<file path="src/rtl/mld_7_4_serial_encoder.sv">
// Serial systematic (7,4) cyclic encoder, g(x)=1+x+x^3, MSB first.
// Takes a 4-bit message over valid/ready and emits a 7-bit frame, with optional per-bit error injection.
module mld_7_4_serial_encoder #(
    parameter int INJECT_EN    = 1,
    parameter int BACK_TO_BACK = 1
) (
    input  logic       clk,
    input  logic       reset,
    input  logic       msg_valid,
    output logic       msg_ready,
    input  logic [3:0] msg_data,
    input  logic [6:0] err_mask,
    output logic       encoded_bit_stream,
    output logic       frame_valid,
    output logic       frame_done
);

    typedef enum logic {IDLE, SEND} state_t;

    state_t     state_q, state_d;
    logic [2:0] k_q, k_d;
    logic [3:0] msg_q, msg_d;
    logic [6:0] mask_q, mask_d;
    logic [2:0] lfsr_q, lfsr_d;
    logic       accept;
    logic       fb;
    logic       cw_bit;

    always_ff @(posedge clk) begin
        if (!reset) begin
            state_q <= IDLE;
            k_q     <= 3'd0;
            msg_q   <= 4'd0;
            mask_q  <= 7'd0;
            lfsr_q  <= 3'd0;
        end else begin
            state_q <= state_d;
            k_q     <= k_d;
            msg_q   <= msg_d;
            mask_q  <= mask_d;
            lfsr_q  <= lfsr_d;
        end
    end

    // Outputs derive from registered state only: no input-to-output paths.
    assign frame_valid        = (state_q == SEND);
    assign frame_done         = frame_valid && (k_q == 3'd6);
    assign msg_ready          = (state_q == IDLE) ||
                                (frame_done && (BACK_TO_BACK != 0));
    assign accept             = msg_valid && msg_ready;
    assign cw_bit             = (k_q < 3'd4) ? msg_q[3] : lfsr_q[2];
    assign encoded_bit_stream = frame_valid && (cw_bit ^ mask_q[6]);
    assign fb                 = msg_q[3] ^ lfsr_q[2];

    always_comb begin
        state_d = state_q;
        k_d     = k_q;
        msg_d   = msg_q;
        mask_d  = mask_q;
        lfsr_d  = lfsr_q;

        if (state_q == SEND) begin
            // Message and mask both shift left so bit [MSB] is always the current position.
            mask_d = {mask_q[5:0], 1'b0};
            if (k_q < 3'd4) begin
                msg_d  = {msg_q[2:0], 1'b0};
                lfsr_d = {lfsr_q[1], lfsr_q[0] ^ fb, fb};
            end else begin
                lfsr_d = {lfsr_q[1:0], 1'b0};
            end
            if (k_q == 3'd6) begin
                state_d = IDLE;
                k_d     = 3'd0;
            end else begin
                k_d = k_q + 3'd1;
            end
        end

        if (accept) begin
            state_d = SEND;
            k_d     = 3'd0;
            msg_d   = msg_data;
            mask_d  = (INJECT_EN != 0) ? err_mask : 7'd0;
            lfsr_d  = 3'd0;
        end
    end

endmodule

</file>
<file path="config.mk">
export PLATFORM = asap7
export DESIGN_NAME = mld_7_4_serial_encoder
export DESIGN_NICKNAME = d
export VERILOG_FILES = /design/src/rtl/mld_7_4_serial_encoder.sv
export SDC_FILE = /design/constraint.sdc
export NUM_CORES = 1
export LEC_CHECK = 0
export BUFFER_PORTS_ARGS = -buffer_cell BUFx2_ASAP7_75t_R
export CORE_ASPECT_RATIO = 0.7
export CORE_MARGIN = 1
export CORE_UTILIZATION = 45
export CORNER = TC
export CTS_BUF_LIST = BUFx8_ASAP7_75t_R
export DETAILED_ROUTE_END_ITERATION = 6
export PLACE_DENSITY = 0.76
export SLEW_MARGIN = 20
export SYNTH_ARGS = -nofsm -noshare
export SYNTH_HDL_FRONTEND = slang
export SYNTH_SLANG_ARGS = --single-unit
</file>
<file path="constraint.sdc">
# times in ps, capacitances in fF
create_clock -name clk -period 210 [get_ports clk]
set_input_delay 31.5 -clock clk [delete_from_list [all_inputs] [get_ports clk]]
set_output_delay 31.5 -clock clk [all_outputs]
set_load 1 [all_outputs]
</file>
Yosys cells after proc, flatten, opt, wreduce, memory -nomap -nowiden
Index checks and enable logic that the tools add are counted.
{"block": "totals", "reg_bits": 18, "inputBits": 14, "output_inout_bits": 4, "wordCells": 32}
{"block": "op_classes", "add_sub_neg": 1, "magnitude_cmp": 1, "eq_ne": 1, "mux": 11, "n_bitwise": 5, "n_reduce_logical": 8}
{"cell": "7-bit two-way mux", "count": 2}
{"cell": "4-bit two-way mux", "count": 3}
{"cell": "1-bit two-way mux", "count": 4}
{"cell": "2-bit nonzero test", "count": 2}
{"cell": "3-bit by 1-bit adder with 3-bit output (second input constant)", "count": 1}
{"cell": "3-bit == test (second input constant)", "count": 1}
{"cell": "1-bit logical AND", "count": 3}
{"cell": "3-bit < comparator (second input constant)", "count": 1}
{"cell": "3-bit two-way mux", "count": 1}
{"cell": "1-bit bitwise XOR", "count": 3}
{"cell": "2-bit two-way mux", "count": 1}
{"cell": "1-bit NOT", "count": 2}
{"cell": "2-bit AND reduction", "count": 1}
{"cell": "2-bit OR reduction", "count": 1}
{"cell": "1-bit logical OR", "count": 1}

Depth between registers and ports, before layout
Gate-level depths: netlist (run 1).
{"block": "logic_depth", "depth_word": 6, "depth_mapped": 5, "ltp_nobuf": 5}

Worst setup path after synthesis (run 1)
Ideal clock, no wire load.
{"block": "synth_timing", "path_kind": "reg2reg", "startpoint": "register k_q[0]", "endpoint": "register lfsr_q[2]", "setup_ps": 20.5, "t_arrival_ps": 188.0, "required_ps": 189.5, "setup_slack_ps": 1.5, "path_stages_with_launch": 6, "path_buffers": 0, "period_less_slack_ps": 208.5, "path_cell_list": "DFFHQNx1 > INVx2 > OA31x2 > INVx5 > NAND2x1 > AND4x2"}
{"block": "synth_between", "elab_chain_cells": 5}
{"element": "from (decl)", "line": "21", "source": "logic [2:0] k_q, k_d;"}
{"element": "from (signal assigned)", "line": "38", "source": "k_q <= k_d;"}
{"element": "3-bit == test", "line": "47", "source": "assign frame_done = frame_valid && (k_q == 3'd6);"}
{"element": "1-bit logical AND", "line": "47"}
{"element": "1-bit logical OR", "line": "48", "source": "assign msg_ready = (state_q == IDLE) ||"}
{"element": "via msg_ready", "line": "10", "source": "output logic msg_ready,"}
{"element": "1-bit logical AND", "line": "50", "source": "assign accept = msg_valid && msg_ready;"}
{"element": "2-bit OR reduction (no source line)"}
{"element": "to (signal assigned)", "line": "41", "source": "lfsr_q <= lfsr_d;"}
{"element": "to (decl)", "line": "24", "source": "logic [2:0] lfsr_q, lfsr_d;"}
The timed path passes the listed nets, and every way through them passes these cells.
A chain may end at the register's enable or synchronous reset.

Final worst setup path (run 1)
{"block": "layout_timing", "startpoint": "register k_q[2]", "endpoint": "output encoded_bit_stream"}
{"block": "layout_between", "elab_chain_cells": 4}
{"element": "3-bit < comparator", "line": "51", "source": "assign cw_bit = (k_q < 3'd4) ? msg_q[3] : lfsr_q[2];"}
{"element": "1-bit two-way mux", "line": "51"}
{"element": "1-bit bitwise XOR", "line": "52", "source": "assign encoded_bit_stream = frame_valid && (cw_bit ^ mask_q[6]);"}
{"element": "1-bit logical AND", "line": "52"}
{"element": "to (decl)", "line": "13", "source": "output logic encoded_bit_stream,"}
No other way between the ends.

==> impl_results.md, run 1 <==
* Global route total overflow at 0
* Worst hold slack at 24.34 ps
* Register bit total from synthesis at 18
* Clock tree sinks at 18
* Top FF cell, synth: DFFHQNx1_ASAP7_75t_R
* Highest clock rate at 3.919 GHz
* Share of post-route cells with drive strength above 1 at 51.01%
* CTS root buf: BUFx8_ASAP7_75t_R
* Number of placement rows at 17
* Worst skew pair latency at 45 ps
* Finished Layout Cells at 183
* Antenna-violating nets left at 0
* Worst setup path class: reg2out
* Total power at 0.2656 mW
* Number of antenna cells inserted at 0
* Layout overhead on the synthesized area at 33.51%
* Post-Place Worst Slack at -4.426 ps
* DIE WIDTH at 8.679 um
* Transition time of the tightest slew-check pin at 66.74 ps
* Pin count of the biggest net entering global routing at 19
* CTS max path bufs at 2
* DIE AREA at 57.93 sq um
* Count of routing violations after the opening detailed-route iteration at 17
* Data arrival time at the worst-slack endpoint at 224 ps
* P_leak at 18.54 nW
* CP peak stage delay at 64 ps
* TritonCTS Buffers at 3
* Pwr per Cell Area at 14150 nW/um^2
* Clock transition at the registers of the reported paths at 15 ps
* Port bufs at 17
* Sort of element at the end of the critical path: primary output
* Peak supply drop at 3.661 mV
* Worst-path fanout max at 4
* Synth Cell Area at 14.06 sq um
* Starting density of the core at 46.10%
* Final weighted congestion of routability-driven global placement at 0.4873
* Status: finished with violations
* Max-cap violations at 0
* FFs w/ async S/R, synth at 0%
* Post-layout minimum cycle time at 255.2 ps
* Part of the Yosys area used for sequential elements at 37.34%
* Total length of routed wires at 290 um
* Number of unique standard cell types used by synthesis at 23
* Drt first pass iters at 2
* Clock tree from TritonCTS: built
* First-pass GRT wire length at 488 um
* Final-stage net count at 164
* Failing checks: negative setup slack
* Routed via count at 1173
* Placed Cells at 174
* Final Cycle Share at 121.5%
* Syn avg cell area at 0.1212 sq um
* Global-route total usage across every layer at 6.624%
* Req. time, crit path at 179 ps
* Unrepaired setup endpoints after global routing: true
* Slack of the critical path at -45.20 ps
* Final Hold Fails at 0
* Cells after Synth at 116
* I/O Pins at 18
* Number of max-slew violations in the final report at 0
* Post-route DRC violation count at 0
* Via count of the first global-routing pass at 1116
* Worst Setup Start Kind: register
* Routed vias/inst at 6.410
* Setup violators final at 17
* Total core area at 30.49 sq um
* Worst Skew at 1.804 ps
* Worst min-delay path category: in2reg
* Number of hold buffers added after cts at 0
* Die span in y at 6.675 um
* Crit path max-delay cell type: DFFHQNx1_ASAP7_75t_R
* Number of H-tree levels at 1
* Number of warnings reported in the yosys synthesis log at 1
* Placed wire-length estimate after detailed placement at 199.1 um
* Most common cell on crit path: AND2x2_ASAP7_75t_R
* Cells along the critical path: AND2x2 -> AO21x1 -> XNOR2x2 -> AND2x2 -> BUFx3
* Relative slew margins at 79.14%
* Mapped Nets at 130
* Drt wl/cell at 1.585 um
* Setup tns final at -249.7 ps
[synthesized netlist by cell type (all sizes together), types with 2 or more instances]
cell type  instances  area (sq um)
AND4               5        0.5249
OA211              6        0.6998
OR3                8        0.6998
DFFHQN            18         5.249
AO32               7        0.8165
INV               19        0.9331
BUF                7        0.5249
OR4                2        0.2041
AND3              11        0.9623
NAND2              5        0.4374
AND2               7        0.6124
OA21              14         1.429
[flip-flops by register name, summed over array words and instances, names as in the netlist]
register / cells
msg_q: 4
k_q: 3
mask_q: 7
frame_valid: 1
lfsr_q: 3
[cell usage in the layout, fill, tap and decap left out, drive strengths merged, types with 2 or more instances in the layout]
cell type and n:
BUF 40, INV 19, DFFHQN 18, OA21 14, AND3 11, OR3 8, AND2 7, AO32 7
OA211 6, NAND2 5, AND4 5, OR4 2
[where the power goes]
part	total (mW)	internal, mW	switching [mW]
logic	0.0543	0.0309	0.0234
registers	0.113	0.109	0.00316
clock network	0.0988	0.0644	0.0343
total	0.266	0.205	0.0609
[layout make-up]
type,count,area [sq um]
inverter,19,0.9331
fill,170,11.72
multi-input combinational,72,7.407
sequential,18,5.249
tap,34,0.9914
clock buffer,4,0.6998
timing repair buffer,36,3.485
[through the flow]
stage,cell area (sq um),utilization [%]
3_3_place_gp,16.99,55.72
5_1_grt,18.76,61.55
4_1_cts,18.66,61.21
2_1_floorplan,14.06,-
6_report,18.76,61.55
3_5_place_dp,16.99,55.72
[critical path, delay by kind of cell, from the launching register on]
kind | cells | cell delay, ps
AOI/OAI and AO/OA | 1 | 22
xor gates and xnor gates | 1 | 28
buffers and inverters | 1 | 16
DFF | 1 | 64
and+or+nand+nor | 2 | 48
[per-layer routing]
layer / vias to the layer above / wire, um / share of wire, % / GRT usage [%]
M6: 0 / 0 / 0 / 0
M5: 0 / 7 / 2.4 / 1.424
M3: 66 / 138 / 48 / 13.54
M7: - / 0 / 0 / 0
M1: 473 / - / - / -
M4: 12 / 28 / 9.7 / 3.221
M2: 622 / 114 / 39 / 14.05
[repair_timing]
item                       CTS  global route
gates cloned                 0             1
setup endpoints to repair    3            17
gates resized for setup     16             2
setup buffers                4             1
pin swaps                   22             7
[worst paths after layout]
| kind | start | end | slack (ps) | depth (start not counted) |
|---|---|---|---|---|
| max | k_q[2] | encoded_bit_stream | -45 | 5 |
| min | err_mask[1] | mask_q[1] | 24 | 3 |
| max reg2reg | k_q[2] | mask_q[6] | -17 | 6 |
| min reg2reg | lfsr_q[1] | lfsr_q[2] | 67 | 2 |
[cell families after synthesis]
| group | count (synthesis) | share of synthesized area (%) |
|---|---|---|
| AND/OR/NAND/NOR | 39 | 25.10 |
| AO/OA/AOI/OAI | 31 | 24.90 |
| buffers and inverters | 26 | 10.37 |
| flip-flops | 18 | 37.34 |
| XOR/XNOR | 2 | 2.282 |
No activity file was read; power rests on OpenSTA's default activity.
==> run 2: changes to the inputs <==
- CELL_PAD_IN_SITES_DETAIL_PLACEMENT: default -> 1
- CELL_PAD_IN_SITES_GLOBAL_PLACEMENT: default -> 1
- CORE_UTILIZATION: 45 -> 40
- PLACE_DENSITY: 0.76 -> 0.84
==> run 2 against run 1 <==
  * The run still ends with negative setup slack unresolved
  * Worst hold slack improved by 0.070 ps
  * Clock-buffer cell count unchanged
  * Die area increased by 9.1%
  * Flip-flop and latch count unchanged
  * Fmax decreased by 1.4%
  * Power increased by 1.8%
  * Sequential power about the same
  * Design area increased by 2.1%
  * Clock power increased by 0.6%
  * Non-clock buffer count increased by 2
  * Via count increased by 1.7%
  * Critical endpoint unchanged
  * Highest routed layer unchanged
==> impl_results.md, run 2 (synthesis results as in run 1) <==
* Status: finished with violations
* Failing checks: negative setup slack
* Clock tree from TritonCTS: built
* Buf+Inv Stages, Crit Path at 1 (unchanged)
* Top layer in use: M5
* Antenna-violating nets left at 0 (unchanged)
* First-pass GRT wire length at 573 um (+17%)
* Count of filler cells inserted in the layout at 247 (+45%)
* CTS max path bufs at 2 (unchanged)
* Pwr per Cell Area at 14110 nW/um^2 (-0.33%)
* Share of post-route cells with drive strength above 1 at 51.66% (+0.65 points)
* Relative slew margins at 78.63% (-0.52 points)
* Starting density of the core at 41.20% (-4.9 points)
* Worst Setup Start Kind: register
* Slack of the critical path at -48.93 ps (-3.735 ps)
* I/O Pins at 18 (unchanged)
* Number of antenna cells inserted at 0 (unchanged)
* CTS root buf: BUFx8_ASAP7_75t_R
* Req. time, crit path at 179 ps (about the same)
* Post-Place Worst Slack at -7.104 ps (-2.678 ps)
* Number of placement rows at 18 (+1)
* Worst min-delay path category: in2reg
* Layout overhead on the synthesized area at 36.31%
* Data arrival time at the worst-slack endpoint at 227 ps (+4 ps)
* TritonCTS Buffers at 3 (unchanged)
* Global route total overflow at 0 (unchanged)
* Top library cells by usage in the layout, fill and taps aside: DFFHQNx1_ASAP7_75t_R, INVx1_ASAP7_75t_R, OA21x2_ASAP7_75t_R, BUFx2_ASAP7_75t_R, BUFx3_ASAP7_75t_R
* Amount of wire on M4 after detailed routing at 31 um (+11%)
* Worst setup path class: reg2out
* Worst Skew at 2.021 ps (+0.2177 ps)
* Port bufs at 17 (unchanged)
* Peak supply drop at 3.404 mV (-7.0%)
* CP peak stage delay at 65 ps (about the same)
* Crit path max-delay cell type: DFFHQNx1_ASAP7_75t_R
* Final Cycle Share at 123.3% (+1.8 points)
* Total length of routed wires at 349 um (+20%)
* Worst-path fanout max at 4 (unchanged)
* Via count of the first global-routing pass at 1214 (+8.8%)
* Global-route total usage across every layer at 7.414% (+0.79 points)
* Clock tree sinks at 18 (unchanged)
* Number of max-slew violations in the final report at 0 (unchanged)
* Final weighted congestion of routability-driven global placement at 0.5103 (+4.7%)
* Post-route DRC violation count at 0 (unchanged)
* Number of H-tree levels at 1 (unchanged)
* Drt first pass iters at 3 (+1)
* Final Hold Fails at 0 (unchanged)
* Unrepaired setup endpoints after global routing: true
* Routed via count at 1193 (+1.7%)
* Transition time of the tightest slew-check pin at 68.39 ps (+1.650 ps)
* Clock transition at the registers of the reported paths at 15 ps (about the same)
* Placed wire-length estimate after detailed placement at 239.2 um (+20%)
* WL M2 at 144 um (+26%)
* Sort of element at the end of the critical path: primary output
* Post-layout minimum cycle time at 258.9 ps (+3.735 ps)
* Setup violators final at 17 (unchanged)
* Max-cap violations at 0 (unchanged)
* Most flops, register: mask_q
* Worst skew pair latency at 45 ps (about the same)
* Drt wl/cell at 1.866 um (+18%)
* Most common cell after layout, fill and taps aside: DFFHQNx1_ASAP7_75t_R
* Family of cells with the greatest summed delay on the critical path: flip-flops
* Most common cell on crit path: AND2x2_ASAP7_75t_R
* Count of routing violations after the opening detailed-route iteration at 14 (-3)
* Flip-flop count of the largest register, all copies and words added at 7 (unchanged)
* Largest registers: mask_q (7), msg_q (4)
* Die span in y at 6.959 um (+4.3%)
* P_leak at 19.08 nW (+2.9%)
* DIE WIDTH at 9.084 um (+4.7%)
* Final-stage net count at 166 (+1.2%)
* Total core area at 34.12 sq um (+12%)
* Worst hold slack at 24.41 ps (+0.07000 ps)
* Cells along the critical path: AND2x2 -> AO21x1 -> XNOR2x2 -> AND2x2 -> BUFx3
* Pin count of the biggest net entering global routing at 19 (unchanged)
* DIE AREA at 63.22 sq um (+9.1%)
* Wire length on M3 at 167 um (+21%)
* Highest clock rate at 3.862 GHz (-1.4%)
* Routed vias/inst at 6.380 (-0.47%)
run 2: final timing paths:
kind / startpoint / end / slack (ps) / cells after the start
worst min register to register: lfsr_q[1] / lfsr_q[2] / 66 / 2
worst max-delay path: k_q[2] / encoded_bit_stream / -49 / 5
worst min-delay path: err_mask[3] / mask_q[3] / 24 / 3
worst max register to register: k_q[2] / mask_q[6] / -22 / 7
run 2: what timing repair did:
item	4_1_cts	5_1_grt
hold buffers	0	0
gates cloned	0	1
endpoints found under the setup margin	3	18
endpoints found under the hold margin	0	0
resized for setup	11	7
setup buffers	7	1
pin swaps	16	12
run 2: final cells by class:
cell class,count,area (sq um),share of cell area (%)
inverter,19,0.9331,4.871
tap,36,1.050,5.479
clock buffer,4,0.6998,3.653
multi-input combinational,72,7.407,38.66
sequential,18,5.249,27.40
timing repair buffer,38,3.820,19.94
run 2: per-layer routing:
metal,vias to the layer above,GRT usage (%)
M1,477,-
M2,638,17.06
M3,65,14.78
M4,13,2.901
M5,0,1.371
M6,0,0
M7,-,0
run 2: power breakdown:
part           switching [mW]  internal, mW  leakage, nW
Clock                  0.0349        0.0645        0.955
Combinational          0.0252        0.0333         14.1
Sequential            0.00306         0.109         4.03
Total                  0.0632         0.207         19.1
run 2: stage by stage:
| stage | utilization (%) | area (sq um) | power [mW] | cells | TNS (ps) |
|---|---|---|---|---|---|
| 6_report | 56.15 | 19.16 | 0.2703 | 187 | -318.8 |
| 5_1_grt | 56.15 | 19.16 | 0.2770 | 187 | -405.0 |
| 4_1_cts | 54.87 | 18.72 | 0.2670 | 185 | -231.6 |
| 3_5_place_dp | 49.62 | 16.93 | 0.1639 | 174 | -7.104 |
| 3_3_place_gp | 49.62 | 16.93 | 0.1627 | 174 | -2.064 |
| 2_1_floorplan | - | 14.06 | 0.1507 | 116 | 0 |
run 2: tightest hold or removal path, delay by kind of cell:
family	cells	cell delay (ps)
buffers and inverters	1	15
AOI/OAI and AO/OA	1	22
and+or+nand+nor	1	15
==> run 3: changes to the inputs <==
==> constraint.sdc (replaced) <==
# times in ps, capacitances in fF
create_clock -name clk -period 210 [get_ports clk]
set_input_delay 0 -clock clk [delete_from_list [all_inputs] [get_ports clk]]
set_output_delay 0 -clock clk [all_outputs]
set_load 1 [all_outputs]
==> run 3 against run 2 <==
  * The flow still finishes with violations (negative setup slack)
  * Via count decreased by 1.2%
  * Non-clock buffer count increased by 1
  * Fmax increased by 9.7%
  * Sequential power about the same
  * Die area unchanged
  * Power decreased by 2.4%
  * Worst hold slack got worse by 23 ps
  * Combinational power decreased by 11%
  * Design area decreased by 2.9%
  * Clock power about the same
  * Critical path depth increased by 1
  * Register-to-register slack improved by 23 ps
==> impl_results.md, run 3 (synthesis results as in run 1) <==
* Layout overhead on the synthesized area at 32.37%
* Capture endpoint of the worst hold path: msg_q[3]
* Port bufs at 17 (unchanged)
* Number of antenna cells inserted at 0 (unchanged)
* Slack of the critical path at -26.03 ps (+22.90 ps)
* Data arrival time at the worst-slack endpoint at 236 ps (+9 ps)
* Count of filler cells inserted in the layout at 263 (+6.5%)
* Final Hold Fails at 0 (unchanged)
* P_leak at 17.81 nW (-6.7%)
* Final weighted congestion of routability-driven global placement at 0.5256 (+3.0%)
* Clock tree sinks at 18 (unchanged)
* Number of max-slew violations in the final report at 0 (unchanged)
* Worst hold slack at 1.551 ps (-22.85 ps)
* Highest clock rate at 4.237 GHz (+9.7%)
* Cells along the critical path: BUFx6f -> AND2x4 -> AO21x1 -> XNOR2x2 -> AND2x2 -> BUFx3
* CTS root buf: BUFx8_ASAP7_75t_R
* Peak supply drop at 3.154 mV (-7.4%)
* Via count of the first global-routing pass at 1183 (-2.6%)
* Worst R2R End: msg_q[3]
* Worst hold path depth at 3 (unchanged)
* Most common cell after layout, fill and taps aside: BUFx2_ASAP7_75t_R
* Worst setup path class: reg2out
* Post-Place Worst Slack at 5.008 ps (+12.11 ps)
* WL M2 at 145 um (+0.69%)
* Crit path max-delay cell type: DFFHQNx1_ASAP7_75t_R
* Top layer in use: M5
* Total core area at 34.12 sq um (unchanged)
* Max-cap violations at 0 (unchanged)
* Final Cycle Share at 112.4% (-11 points)
* Total power at 0.2637 mW (-2.4%)
* Number of placement rows at 18 (unchanged)
* Antenna-violating nets left at 0 (unchanged)
* Amount of wire on M4 after detailed routing at 30 um (-3.2%)
* I/O Pins at 18 (unchanged)
* Die span in y at 6.959 um (unchanged)
* Count of routing violations after the opening detailed-route iteration at 14 (unchanged)
* Global-route total usage across every layer at 6.962% (-0.45 points)
* Req. time, crit path at 210 ps (+32 ps)
* Worst skew pair latency at 44 ps (about the same)
* Clock tree from TritonCTS: built
* Post-detailed-placement cell area at 16.84 sq um (-0.52%)
* Multi-input gate area in the final layout at 7.407 sq um (unchanged)
* Largest registers: mask_q (7), msg_q (4)
* Relative slew margins at 78.13% (-0.50 points)
* Clock transition at the registers of the reported paths at 15 ps (about the same)
* TritonCTS Buffers at 3 (unchanged)
* DIE AREA at 63.22 sq um (unchanged)
* Pin count of the biggest net entering global routing at 19 (unchanged)
* Buf+Inv Stages, Crit Path at 2 (+1)
* CTS max path bufs at 2 (unchanged)
* Share of post-route cells with drive strength above 1 at 51.63% (about the same)
* Transition time of the tightest slew-check pin at 70.00 ps (+1.608 ps)
* Final cell area excluding filler cells at 18.60 sq um (-2.9%)
* Worst Setup Start Kind: register
* Drt first pass iters at 2 (-1)
* Flip-flop count of the largest register, all copies and words added at 7 (unchanged)
* First-pass GRT wire length at 549 um (-4.2%)
* Top library cells by usage in the layout, fill and taps aside: BUFx2_ASAP7_75t_R, DFFHQNx1_ASAP7_75t_R, INVx1_ASAP7_75t_R, BUFx3_ASAP7_75t_R, OA21x2_ASAP7_75t_R
* Wire length on M3 at 144 um (-14%)
* DIE WIDTH at 9.084 um (unchanged)
* Family of cells with the greatest summed delay on the critical path: flip-flops
* Depth of the most critical reg-to-reg path at 5 (-2)
* Startpoint of the tightest hold check path: msg_data[3]
* Global route total overflow at 0 (unchanged)
* Status: finished with violations
* Pwr per Cell Area at 14170 nW/um^2 (+0.46%)
* Post-layout minimum cycle time at 236.0 ps (-22.90 ps)
* Sort of element at the end of the critical path: primary output
* Launching point of the worst reg2reg path: k_q[2]
* Number of H-tree levels at 1 (unchanged)
* Sequential standard cell area at 5.249 sq um (unchanged)
* Worst min-delay path category: in2reg
* Worst Skew at 1.539 ps (-0.4824 ps)
* Routed vias/inst at 6.238 (-2.2%)
* Number of cells on the critical path at 6 (+1)
* Total length of routed wires at 328 um (-6.0%)
* Final-stage net count at 168 (+1.2%)
* Routed via count at 1179 (-1.2%)
* Setup tns final at -29.81 ps (+289.0 ps)
* Starting density of the core at 41.20% (unchanged)
* Worst-path fanout max at 5 (+1)
* Placed wire-length estimate after detailed placement at 226 um (-5.5%)
* CP peak stage delay at 58 ps (-7 ps)
* Setup violators final at 2 (-15)
* Most flops, register: mask_q
* FF-to-FF setup slack at 0.4 ps (+23 ps)
* Drt wl/cell at 1.735 um (-7.0%)
* Failing checks: negative setup slack
* Post-route DRC violation count at 0 (unchanged)
* Unrepaired setup endpoints after global routing: true
[run 3: cell count changes in the layout (fill, tap and decap cells not counted)]
cell                 change
BUFx2_ASAP7_75t_R        +8
BUFx6f_ASAP7_75t_R       -6
BUFx3_ASAP7_75t_R        +2
BUFx4f_ASAP7_75t_R       -2
AND2x2_ASAP7_75t_R       -1
AND2x4_ASAP7_75t_R       +1
BUFx12f_ASAP7_75t_R      -1
INVx2_ASAP7_75t_R        +1
NAND2x1_ASAP7_75t_R      +1
NAND2x2_ASAP7_75t_R      -1
[run 3: worst max path at each step]
stage | startpoint | endpoint | slack (ps)
detailed placement | k_q[1] | mask_q[2] | 5
finish | k_q[2] | encoded_bit_stream | -26
floorplan | k_q[0] | lfsr_q[2] | 2
global placement | k_q[2] | mask_q[4] | 8
global route | k_q[2] | encoded_bit_stream | -33
CTS | k_q[2] | encoded_bit_stream | -24
[run 3: final cells by class]
class	instances	area share, %
Timing Repair Buffer	39	17.24
Timing Repair inverter	1	0.3135
Multi-Input combinational cell	72	39.81
Clock buffer	4	3.762
Sequential cell	18	28.21
Inverter	19	5.016
Tap cell	36	5.643
[run 3: worst reg2reg max path, delay by kind of cell, from the launching register on]
kind,cells,stage delay [ps]
compound gates,3,90
flops,1,59
buf+inv,2,50
[run 3: power by group]
part           internal (mW)  switching (mW)  total [mW]
sequential             0.109         0.00320       0.113
clock                 0.0645          0.0347      0.0992
combinational         0.0285          0.0235      0.0520
total                  0.202          0.0614       0.264
[run 3: repair_timing]
action,in CTS,in global routing
resized for setup,2,1
pin swaps,0,10
hold endpoints to repair,6,0
endpoints found under the setup margin,1,10
setup buffers,3,3
gates cloned,0,1
hold buffers,6,0
[run 3: through the flow]
step | cells | utilization (%)
2_1_floorplan | 116 | -
3_3_place_gp | 173 | 49.36
3_5_place_dp | 173 | 49.36
4_1_cts | 186 | 53.68
5_1_grt | 189 | 54.53
6_report | 189 | 54.53
[run 3: per-layer routing]
layer | global-route usage [%] | vias to the layer above
M3 | 13.06 | 65
M2 | 16.36 | 625
M4 | 3.104 | 8
M1 | - | 481
M6 | 0 | 0
M5 | 1.645 | 0
M7 | 0 | -
